===== src/rtl/hazard_scoreboard.sv =====
// -----------------------------------------------------------------------------
// hazard_scoreboard
//
// Hazard and bypass-control unit that sits beside the ID stage of an in-order
// pipeline. A per-register scoreboard remembers the youngest in-flight producer
// of every architectural register: which post-ID stage it currently occupies
// (pos) and the first stage whose output carries its result (avail). From that
// state the block decides, for each ID source operand, whether to read the
// register file, bypass from a stage, or stall ID. It also counts stall cycles.
//
// Ports
//   clk           clock, all state updates on the rising edge
//   rst           synchronous active-high reset
//   id_valid      ID holds a real instruction
//   id_rs1_s/rs2  source register indices
//   id_use_rs1/2  the corresponding source is actually read
//   id_rd_s       destination register index
//   id_regf_we    the ID instruction writes id_rd_s
//   id_avail      first stage index whose output carries the result
//   pipe_adv      whole pipeline advances this cycle (0 = backend freeze)
//   flush         kill the ID instruction
//   hazard_stall  hold PC/IF/ID and insert a bubble into EX
//   rs1_fwd_sel   0 = register file, k = bypass from stage k-1
//   rs2_fwd_sel   as rs1_fwd_sel, for the second source
//   stall_count   saturating count of hazard stall cycles
// -----------------------------------------------------------------------------
module hazard_scoreboard #(
    parameter int NUM_REGS   = 32,
    parameter int ADDR_W     = $clog2(NUM_REGS),
    parameter int NUM_STAGES = 3,
    parameter int STG_W      = $clog2(NUM_STAGES),
    parameter int SEL_W      = $clog2(NUM_STAGES + 1)
) (
    input  logic              clk,
    input  logic              rst,
    input  logic              id_valid,
    input  logic [ADDR_W-1:0] id_rs1_s,
    input  logic [ADDR_W-1:0] id_rs2_s,
    input  logic              id_use_rs1,
    input  logic              id_use_rs2,
    input  logic [ADDR_W-1:0] id_rd_s,
    input  logic              id_regf_we,
    input  logic [STG_W-1:0]  id_avail,
    input  logic              pipe_adv,
    input  logic              flush,
    output logic              hazard_stall,
    output logic [SEL_W-1:0]  rs1_fwd_sel,
    output logic [SEL_W-1:0]  rs2_fwd_sel,
    output logic [31:0]       stall_count
);

    // Index of the last post-ID stage (WB); a producer there retires next advance.
    localparam logic [STG_W-1:0] LAST_STG = STG_W'(NUM_STAGES - 1);

    // Scoreboard: one entry per architectural register. Entry 0 is kept empty.
    logic             valid_q [NUM_REGS];
    logic             valid_d [NUM_REGS];
    logic [STG_W-1:0] pos_q   [NUM_REGS];
    logic [STG_W-1:0] pos_d   [NUM_REGS];
    logic [STG_W-1:0] avail_q [NUM_REGS];
    logic [STG_W-1:0] avail_d [NUM_REGS];

    logic [31:0]      stall_count_q;
    logic [31:0]      stall_count_d;

    logic             rs1_stall;
    logic             rs2_stall;
    logic             issue;
    logic [STG_W-1:0] avail_clamped;

    // Resolve one source operand against its scoreboard entry. A producer whose
    // result is already available (pos >= avail) is bypassed from stage pos,
    // which is select pos+1; otherwise the consumer must wait in ID.
    function automatic void check_src(
        input  logic             in_use,
        input  logic             ent_valid,
        input  logic [STG_W-1:0] ent_pos,
        input  logic [STG_W-1:0] ent_avail,
        output logic             src_stall,
        output logic [SEL_W-1:0] src_sel
    );
        src_stall = 1'b0;
        src_sel   = '0;
        if (in_use && ent_valid) begin
            if (ent_pos >= ent_avail) begin
                src_sel = SEL_W'(ent_pos) + SEL_W'(1);
            end else begin
                src_stall = 1'b1;
            end
        end
    endfunction

    // ------------------------------------------------------------------------
    // Source checks, stall and issue. These look at the scoreboard as it stands
    // before this cycle's insertion, so an instruction whose rd equals one of
    // its sources sees the older producer.
    // ------------------------------------------------------------------------
    always_comb begin
        // NOTE: every signal written in an always_comb gets a default first, so
        // no path leaves it unassigned and no latch is inferred.
        rs1_stall     = 1'b0;
        rs2_stall     = 1'b0;
        rs1_fwd_sel   = '0;
        rs2_fwd_sel   = '0;
        avail_clamped = id_avail;

        check_src(id_valid && id_use_rs1 && (id_rs1_s != '0),
                  valid_q[id_rs1_s], pos_q[id_rs1_s], avail_q[id_rs1_s],
                  rs1_stall, rs1_fwd_sel);
        check_src(id_valid && id_use_rs2 && (id_rs2_s != '0),
                  valid_q[id_rs2_s], pos_q[id_rs2_s], avail_q[id_rs2_s],
                  rs2_stall, rs2_fwd_sel);

        // A redirect kills the ID instruction, so it must never hold the front end.
        hazard_stall = (rs1_stall | rs2_stall) & ~flush;

        issue = id_valid & id_regf_we & (id_rd_s != '0) & ~hazard_stall
              & ~flush & pipe_adv;

        // A result can never appear later than WB.
        if (id_avail > LAST_STG) begin
            avail_clamped = LAST_STG;
        end
    end

    // ------------------------------------------------------------------------
    // Scoreboard next state: advance/retire every producer on pipe_adv, then
    // overwrite the destination entry on issue (the new producer is youngest).
    // ------------------------------------------------------------------------
    always_comb begin
        for (int r = 0; r < NUM_REGS; r++) begin
            valid_d[r] = valid_q[r];
            pos_d[r]   = pos_q[r];
            avail_d[r] = avail_q[r];
        end

        if (pipe_adv) begin
            for (int r = 1; r < NUM_REGS; r++) begin
                if (valid_q[r]) begin
                    if (pos_q[r] == LAST_STG) begin
                        valid_d[r] = 1'b0;
                    end else begin
                        pos_d[r] = pos_q[r] + STG_W'(1);
                    end
                end
            end
        end

        if (issue) begin
            valid_d[id_rd_s] = 1'b1;
            pos_d[id_rd_s]   = '0;
            avail_d[id_rd_s] = avail_clamped;
        end

        // Register 0 is hardwired zero and never tracked.
        valid_d[0] = 1'b0;
    end

    // Stall counter: counts only cycles in which the stall actually costs a
    // pipeline slot (a frozen pipeline is not the scoreboard's fault).
    always_comb begin
        stall_count_d = stall_count_q;
        if (id_valid && hazard_stall && pipe_adv && (stall_count_q != 32'hFFFF_FFFF)) begin
            stall_count_d = stall_count_q + 32'd1;
        end
    end

    // NOTE: sequential state uses non-blocking assignments so every register
    // samples its pre-edge inputs, independent of statement order.
    always_ff @(posedge clk) begin
        if (rst) begin
            for (int r = 0; r < NUM_REGS; r++) begin
                valid_q[r] <= 1'b0;
            end
            stall_count_q <= '0;
        end else begin
            for (int r = 0; r < NUM_REGS; r++) begin
                valid_q[r] <= valid_d[r];
            end
            stall_count_q <= stall_count_d;
        end
    end

    // NOTE: pos/avail are only meaningful while the matching valid bit is set,
    // so they are left out of reset; only the valid bits need clearing.
    always_ff @(posedge clk) begin
        for (int r = 0; r < NUM_REGS; r++) begin
            pos_q[r]   <= pos_d[r];
            avail_q[r] <= avail_d[r];
        end
    end

    assign stall_count = stall_count_q;

endmodule


===== config.mk =====
export PLATFORM = asap7
export DESIGN_NAME = hazard_scoreboard
export DESIGN_NICKNAME = d
export VERILOG_FILES = /design/src/rtl/hazard_scoreboard.sv
export SDC_FILE = /design/constraint.sdc
export NUM_CORES = 1
export LEC_CHECK = 0
export CAP_MARGIN = 20
export CORE_ASPECT_RATIO = 1.25
export CORE_MARGIN = 1
export CORE_UTILIZATION = 50
export CORNER = BC
export CTS_BUF_LIST = BUFx8_ASAP7_75t_R
export CTS_CLUSTER_DIAMETER = 5
export DETAILED_ROUTE_END_ITERATION = 10
export DONT_BUFFER_PORTS = 1
export PLACE_DENSITY = 0.7
export SLEW_MARGIN = 40
export SYNTH_ARGS = -nofsm -noshare
export SYNTH_HDL_FRONTEND = slang
export SYNTH_SLANG_ARGS = --single-unit

===== constraint.sdc =====
# times in ps, capacitances in fF
create_clock -name clk -period 898 [get_ports clk]
set_clock_uncertainty 15 [all_clocks]
set_input_delay 179.6 -clock clk [delete_from_list [all_inputs] [get_ports clk]]
set_output_delay 179.6 -clock clk [all_outputs]
set_load 2 [all_outputs]

==> results of run 1 <==
state kept, by name (all words and copies together), names as in the netlist:
register     cells
stall_count     32
avail_q         62
valid_q         31
pos_q           64
cells in the mapped netlist (4+ instances only):
master,number
DFFHQNx1,189
INVx1,160
NAND2x1,130
OA211x2,113
AND2x2,99
AOI21x1,95
AO21x1,93
OA21x2,85
BUFx2,84
NOR2x1,77
AND3x1,75
OR3x1,67
AND4x1,38
BUFx3,29
XNOR2x2,29
OR5x1,27
OR4x1,25
OAI21x1,22
OR2x2,15
AOI22x1,9
AOI211x1,8
AOI221x1,8
AO22x1,6
AND5x1,5
AO221x1,5
AO32x1,5
BUFx4f,5
NOR3x1,4
XOR2x2,4
power groups by stage:
stage | registers (W) | clock network [W] | logic (W)
detailed placement | 0.000378 | 0 | 0.000121
finish | 0.000367 | 0.000241 | 0.000124
floorplan | 0.000371 | 0 | 0.000135
global route | 0.000368 | 0.000252 | 0.000127
global placement | 0.000378 | 0 | 0.000120
CTS | 0.000367 | 0.000242 | 0.000121
final cells by class:
class                      count  share of cell area [%]
clock buffer                  18                   1.737
clock inverter                14                   1.423
tap                          156                   2.508
inverter                     161                   3.899
timing repair buffer           4                  0.2573
sequential                   189                   30.39
multi-input combinational   1055                   59.78
cell usage in the layout, fill, tap and decap left out, drive strengths merged:
| cell type | netlist | final |
|---|---|---|
| AO32 | 5 | 5 |
| AO221 | 5 | 5 |
| NOR3 | 4 | 4 |
| AND4 | 38 | 38 |
| OA22 | 1 | 1 |
| AOI21 | 95 | 95 |
| AND5 | 5 | 5 |
| OR4 | 25 | 25 |
| NOR2 | 78 | 78 |
| OR3 | 68 | 68 |
| OA21 | 85 | 85 |
| AO31 | 1 | 1 |
| AND3 | 75 | 75 |
| OR2 | 15 | 15 |
| OA211 | 113 | 113 |
| AO21 | 94 | 94 |
| OAI21 | 22 | 22 |
| XOR2 | 4 | 4 |
| CKINVDC | 0 | 5 |
| MAJ | 1 | 1 |
| AOI211 | 8 | 8 |
| INV | 161 | 170 |
| DFFHQN | 189 | 189 |
| AOI221 | 8 | 8 |
| NAND2 | 131 | 131 |
| XNOR2 | 29 | 29 |
| OR5 | 27 | 27 |
| AO33 | 2 | 2 |
| BUF | 120 | 22 |
| AND2 | 99 | 99 |
| OA31 | 2 | 2 |
| AOI22 | 9 | 9 |
| AO22 | 6 | 6 |
logic make-up (layout without fill, tap and decap cells):
kind of cell	count (synthesis)	after routing	synth area share [%]
buf+inv	281	197	9.212
simple gates	565	565	28.70
compound gates	456	456	28.48
xor+xnor	33	33	2.938
fa+ha+maj	1	1	0.07285
flops	189	189	30.60
path summary, 6_finish.rpt:
path                                     start      endpoint  slack (ps)  cells after the start
worst max-delay path               id_rs2_s[0]  hazard_stall         180                     12
worst min-delay path               pos_q[0][0]   pos_q[0][0]          17                      1
worst max register to register  avail_q[25][1]   pos_q[9][0]         472                     10
worst min register to register     pos_q[0][0]   pos_q[0][0]          17                      1
metal layers:
| metal | wire [µm] | GRT usage, % | part of all wire [%] | vias to the layer above |
|---|---|---|---|---|
| M7 | 0 | 0 | 0 | - |
| M6 | 3 | 0.09849 | 0.068 | 0 |
| M5 | 68 | 2.464 | 1.5 | 4 |
| M4 | 470 | 3.495 | 11 | 72 |
| M3 | 2256 | 25.74 | 51 | 870 |
| M2 | 1589 | 26.11 | 36 | 7549 |
| M1 | - | - | - | 5119 |
through the flow:
step	power (W)	area, µm²	hold slack [ps]
finish	0.0007314	181.3	16.79
global route	0.0007466	181.3	18.17
CTS	0.0007299	181.1	16.70
detailed placement	0.0004988	175.3	16.44
global placement	0.0004978	175.3	16.24
floorplan	0.0005065	180.1	15.57
==> results by stage, run 1 <==
Yosys:
- The share of the yosys chip area belonging to registers is between 30% and 40%.
- The cell type with the largest total area after synthesis is DFFHQNx1.
- The flip-flop and latch count after synthesis is 189.
- The Yosys step of the flow raised 2 warnings.
- The share of the synthesized area in the top cell type is 30.60%.
- The most used flip-flop cell after synthesis is DFFHQNx1.
- In the synthesized netlist the async set-or-reset flop fraction comes to 0%.
- Synthesis produced a netlist with a net count of 1550.
- Sorting the synthesized cells by area gives the leading types as DFFHQNx1 31%, OA211x2 7.3%, NAND2x1 6.3%.
- In this run the mean area of a mapped cell was between 0.1 and 0.15 µm².
- The number of distinct library cells after synthesis is 40.
- The post-synthesis instance area is about 180 µm².
- The count of mapped cells out of synthesis is 1525.

Run status:
- The run finished with clean final reports.

Route:
- After detailed routing, the number of vias per cell comes to 8.525.
- The total vias in the final route is ~14000.
- The average wire per standard cell is 2.748 µm.
- The initial DRC count is 354.
- The residual antenna-violating net count after detailed routing is 0.
- Wires add up to between 4 and 5 mm.
- Before antenna repair, the detailed router went through 4 iterations.
- The number of remaining DRC errors is 0.

Cells and area:
- The area taken by flip-flops and latches is 55.11 µm².
- The number of nets in the layout is 1453.
- The total area of multi-input combinational cells is 108.4 µm².
- Once layout is complete, the cells apart from fillers number between 1500 and 2000.
- The post-synthesis to final-layout area growth is 0.6801%.
- Cells with a size suffix above 1 make up 27.34% of the layout.
- The end-of-flow core utilization is 50.95%.
- The antenna diode count is 0.
- The number of inserted filler cells in the final layout is 1861.

Min path:
- The type of the most critical hold path is register to register.

Critical path:
- In this design, the stage delay of the slowest critical-path cell is roughly 48 ps.
- STA classifies the critical path endpoint as an output port.
- The number of buffers and inverters on the critical path is 4.
- Of all nets on the critical path, the largest fanout is roughly 130.
- The critical path goes through INVx1 > BUFx6f > BUFx6f > NAND2x1 > OA211x2 > OR5x1 > OA211x2 > OA21x2 > AO21x1 > BUFx3 > OR2x2 > AND2x2.
- The worst path arrival time is 524 ps.
- The data required time of the worst path is approximately 700 ps.
- The type of origin of the critical path is an input port.
- The kind of critical path is input port to output port.
- Among all stages on the critical path, the largest delay is contributed by INVx1.
- The kind of cell adding the most delay to the critical path is buffers and inverters.

STA:
- The number of hold violations in the final report is 0.
- Timing would allow up to 1392 MHz.
- Measured against its own limit, the worst slew margin works out to about 45%.
- The setup TNS is 0 ps.
- The slew at the pin with the worst max-slew slack is about 180 ps.
- The post-layout minimum cycle time is 718.4 ps.
- The number of max-slew violations in the final report is 0.
- The setup violation total in the final timing report is 0.
- Setup repair after global routing left no endpoint under its margin.
- Dividing the final minimum period by the clock period gives 80.00%.
- The final worst setup slack is roughly 180 ps.

Global route:
- The first global-routing pass estimated about 6.6 mm of wire.
- The number of global-route vias before repair is 11910.
- The largest net degree at the start of global routing is 127.
- The overall routing resource usage is 11.96%.
- Summed over all layers, the global routing overflow is 0.

Pwr:
- The share of power burned in the clock network is about a third.
- In this run, flip-flops and latches consume 50.1% of the power.
- Cell internal power was estimated by the tool at between 0.0005 and 0.0006 W.
- The net switching fraction of the power is 29.76%.
- IR analysis of the VDD net gives a maximum drop of 0.001550 V.
- For this design the total switching power over the nets is around 0.00022 W.
- Combinational logic burns 16.9% of the power.
- The power per standard cell area is 4033 mW/mm².
- The analysis attributes to cell leakage a power of 119.8 nW.

Clocking:
- The clock root buffer is BUFx8.
- The count of clock tree sinks is 189.
- The clock latency on the worst-skew pair is 54 ps.
- Buffers added to address setup during post-CTS repair amount to 0.
- The clock tree synthesis step divided the H-tree into 4 levels.
- Clock-pin slew was measured on the worst setup and hold paths at approximately 15 ps.
- TritonCTS built the clock tree.
- TritonCTS created 17 clock buffers.
- Buffers inserted to repair hold after CTS numbered 0.
- The clock passes through at most 2 buffers.
- The post-CTS resize count is 0.

Placement:
- The global placer's final weighted congestion is between 0.6 and 0.7.
- The placed wire-length estimate is 3.063 mm.
- In this run, placement finished with an instance count of 1563.
- Buffers placed on the I/O ports in this run total 0.
- The post-placement worst setup slack is just under 200 ps.

Floorplanning:
- In this run the count of I/O pins placed on the die edge is 62.
- Measured along the y axis, the die boundary spans 23.22 µm.
- The total core area is 356.0 µm².
- The floorplan step set the die width to 18.98 µm.
- Once the floorplan was initialized, standard cells occupied between 50 and 60% of the core.
- The die covers 440.6 µm².
- The row count is 78.

Job:
- The count of maximum capacitance violations is 0.
(Power assumes the default switching activity.)
==> run 2: changes to the inputs <==
Settings changed: PLACE_DENSITY 0.7 to 0.72.
Clock period 898 ps to 648 ps, I/O delays scaled along.
==> run 2 against run 1 <==
Flip-flop and latch count unchanged. First-iteration DRC count shrank 12%. Global-route usage increased by 0.079 points. Critical path depth down 4. Worst setup slack worse by 120 ps. Largest cell class unchanged.
==> results by stage, run 2 (same netlist as run 1, synthesis figures left out) <==
Cells and area:
- The number of nets in the layout is 1455 (was 1453).
- The flip-flop count of the largest register after layout was 64 (unchanged).
- The number of inserted filler cells in the final layout was 1878 (was 1861).
- The register name with the most flops is pos_q (unchanged).
- The antenna diode count is 0 (unchanged).
- Most frequent cells in the layout: 189 x DFFHQNx1, 160 x INVx1, 130 x NAND2x1 (was 189 x DFFHQNx1, 159 x INVx1, 130 x NAND2x1).
- The post-synthesis to final-layout area growth is 0.2104% (was 0.6801%).
- The most common library cell in the layout ignoring fill and taps is DFFHQNx1 (unchanged).
- The total area of multi-input combinational cells was 108.4 µm² (unchanged).
- The share of post-route cells with drive strength above 1 is 27.37% (was 27.34%).
- The area taken by flip-flops and latches is 55.11 µm² (unchanged).

STA:
- The relative max-transition margin is 40.50% (was 44.55%).
- The slew at the pin with the worst max-slew slack was 190.4 ps (was 177.5 ps).
- The number of hold violations in the final report is 0 (unchanged).
- RSZ-0062 raised after global routing: no (unchanged).
- The share of the clock period used by the worst path is 90.10%.
- The number of max-slew violations in the final report is 0 (unchanged).
- The maximum clock frequency is between 1500 and 2000 MHz.
- The final worst setup slack is 64.13 ps (was 179.6 ps).
- The setup violation total in the final timing report was 0 (unchanged).
- The setup TNS is 0 ps (unchanged).
- The final hold slack is 17.41 ps (was 16.79 ps).
- The smallest clock period supported by the final layout is computed as 583.9 ps.

Floorplanning:
- The vertical die dimension is 23.22 µm (unchanged).
- The top-level I/O count is 62 (unchanged).
- The initial core utilization was 50.60% (unchanged).
- The total core area is 356.0 µm² (unchanged).
- The row count is 78 (unchanged).
- The area of the die is 440.6 µm² (unchanged).
- The die outline width came to 18.98 µm (unchanged).

Job:
- The count of maximum capacitance violations is 0 (unchanged).

Critical path:
- Critical path, cell by cell: OA211x2 > OR4x1 > AO21x1 > AND4x1 > NOR2x1 > OA21x2 > OR2x2 > AND2x2 (was INVx1 > BUFx6f > BUFx6f > NAND2x1 > OA211x2 > OR5x1 > OA211x2 > OA21x2 > AO21x1 > BUFx3 > OR2x2 > AND2x2).
- The capture point of the worst path is hazard_stall (unchanged).
- The kind of critical path is input port to output port (unchanged).
- The largest fanout on the critical path is 78 (was 126).
- The end of the worst register-to-register path is pos_q[3][0] (was pos_q[9][0]).
- The timing startpoint of the critical path is id_rs1_s[1] (was id_rs2_s[0]).
- The worst reg2reg path startpoint is pos_q[23][1] (was avail_q[25][1]).
- The master of the slowest instance on the critical path was OA211x2 (was INVx1).
- The endpoint kind of the worst setup timing path is an output port (unchanged).
- The data required time of the worst path is 503 ps (was 703 ps).
- The worst path arrival time was 439 ps (was 524 ps).
- The setup slack on the worst flop-to-flop path is 237 ps (was 472 ps).
- The type of origin of the critical path is an input port (unchanged).
- The largest stage delay on the critical path is 72 ps (was 48 ps).
- The length in cells of the worst reg-to-reg path is 10 (unchanged).

Pwr:
- The overall power of the completed layout is 0.0009982 W (was 0.0007314 W).
- The worst-case vdd ir drop is 0.001864 V (was 0.001550 V).
- The cell-internal power is 0.0007127 W (was 0.0005136 W).
- The sequential share of power is 51.0% (was 50.1%).
- The power per standard cell area is 5530 mW/mm² (was 4033 mW/mm²).
- The leakage power summed over all cells came to 119.5 nW (was 119.8 nW).
- The portion of total power attributed to combinational logic is 17.3% (was 16.9%).
- The switching power came to 0.0002854 W (was 0.0002176 W).
- The share of power burned in the clock network is 31.8% (was 33.0%).
- The net switching fraction of the power is 28.59% (was 29.76%).

Clocking:
- The buffer depth of the longest clock path is 2 (unchanged).
- The number of buffers added by the clock tree synthesis step is 17 (unchanged).
- The clock tree from TritonCTS is done (unchanged).
- The clock edge transition at the registers on the reported setup and hold paths is 15 ps (about the same).
- The post-CTS setup buffer count is 0 (unchanged).
- The count of clock tree sinks was 189 (unchanged).
- The depth of the CTS H-tree is 4 (unchanged).
- The hold-fix buffer count after cts was 0 (unchanged).
- The clock root buffer is BUFx8 (unchanged).
- The clock latency on the worst-skew pair was 58 ps (was 54 ps).
- The post-CTS resize count is 0 (unchanged).

Route:
- The aggregate routed wire length was 4.420 mm (was 4.388 mm).
- The number of search-and-repair iterations in the first detailed-routing pass is 4 (unchanged).
- The total vias in the final route is 13630 (was 13610).
- The routed via count divided by cell count is 8.525 (about the same).
- The residual antenna-violating net count after detailed routing came to 0 (unchanged).
- The average wire per standard cell was 2.764 µm (was 2.748 µm).
- The initial DRC count is 312 (was 354).
- The number of remaining DRC errors is 0 (unchanged).

Placement:
- The post-placement worst setup slack is 100.6 ps (was 198.7 ps).
- The global placer's final weighted congestion came to 0.6314 (was 0.6171).
- The number of buffer cells added on primary ports was 0 (unchanged).
- The placed wire-length estimate is 3.145 mm (was 3.063 mm).

Global route:
- The first-pass GRT wire length is 6.618 mm (was 6.574 mm).
- The overall routing resource usage was 12.04% (was 11.96%).
- The number of global-route vias before repair is 12060 (was 11910).
- The remaining global-route overflow is 0 (unchanged).
- The largest net degree at the start of global routing was 127 (unchanged).

Run status:
- Result of the run: completed (unchanged).

Min path:
- The type of the most critical hold path is register to register (unchanged).
run 2: cell types whose count changed in the layout (fill, tap and decap cells not counted), sizes merged:
cell / change
INV: +2
CKINVDC: -3
BUF: +3
run 2: final cells by class:
type | instances | share of cell area [%]
clock buffer | 19 | 1.842
clock inverter | 13 | 0.8320
inverter | 161 | 3.918
multi-input combinational | 1055 | 60.06
sequential | 189 | 30.53
tap | 156 | 2.520
timing repair buffer | 6 | 0.2908
run 2: worst max-delay path: cells and delay by family:
| family | cells | cell delay (ps) |
|---|---|---|
| AND/OR/NAND/NOR | 5 | 114 |
| AO/OA/AOI/OAI | 3 | 131 |
run 2: metrics by stage:
stage          instances  utilization, %  cell area (µm²)
5_1_grt             1599           50.71            180.5
6_report            1599           50.71            180.5
2_1_floorplan       1525               -            180.1
3_5_place_dp        1567           49.35            175.7
3_3_place_gp        1567           49.35            175.7
4_1_cts             1599           50.71            180.5
run 2: metal layers:
layer / vias to the layer above / wire length, µm / track usage [%] / part of all wire, %
M1: 5123 / - / - / -
M4: 74 / 494 / 4.274 / 11
M5: 0 / 95 / 2.650 / 2.1
M7: - / 0 / 0 / 0
M3: 894 / 2297 / 26.08 / 52
M6: 0 / 0 / 0 / 0
M2: 7541 / 1532 / 25.30 / 35
run 2: how the worst min path moves through the flow:
stage / slack (ps) / end / cells past startpoint / startpoint
final: 17 / pos_q[0][1] / 1 / pos_q[0][1]
after global routing: 18 / pos_q[0][0] / 1 / pos_q[0][0]
after CTS: 17 / pos_q[0][1] / 1 / pos_q[0][1]
after detailed placement: 17 / pos_q[0][1] / 1 / pos_q[0][1]
after global placement: 17 / pos_q[0][0] / 1 / pos_q[0][0]
after floorplan: 16 / pos_q[0][0] / 1 / pos_q[0][0]
run 2: power groups by stage:
stage               combinational (W)  clock [W]  sequential, W
floorplan                    0.000187          0       0.000514
global placement             0.000168          0       0.000524
detailed placement           0.000169          0       0.000524
CTS                          0.000169   0.000318       0.000509
global route                 0.000178   0.000331       0.000510
finish                       0.000172   0.000317       0.000509
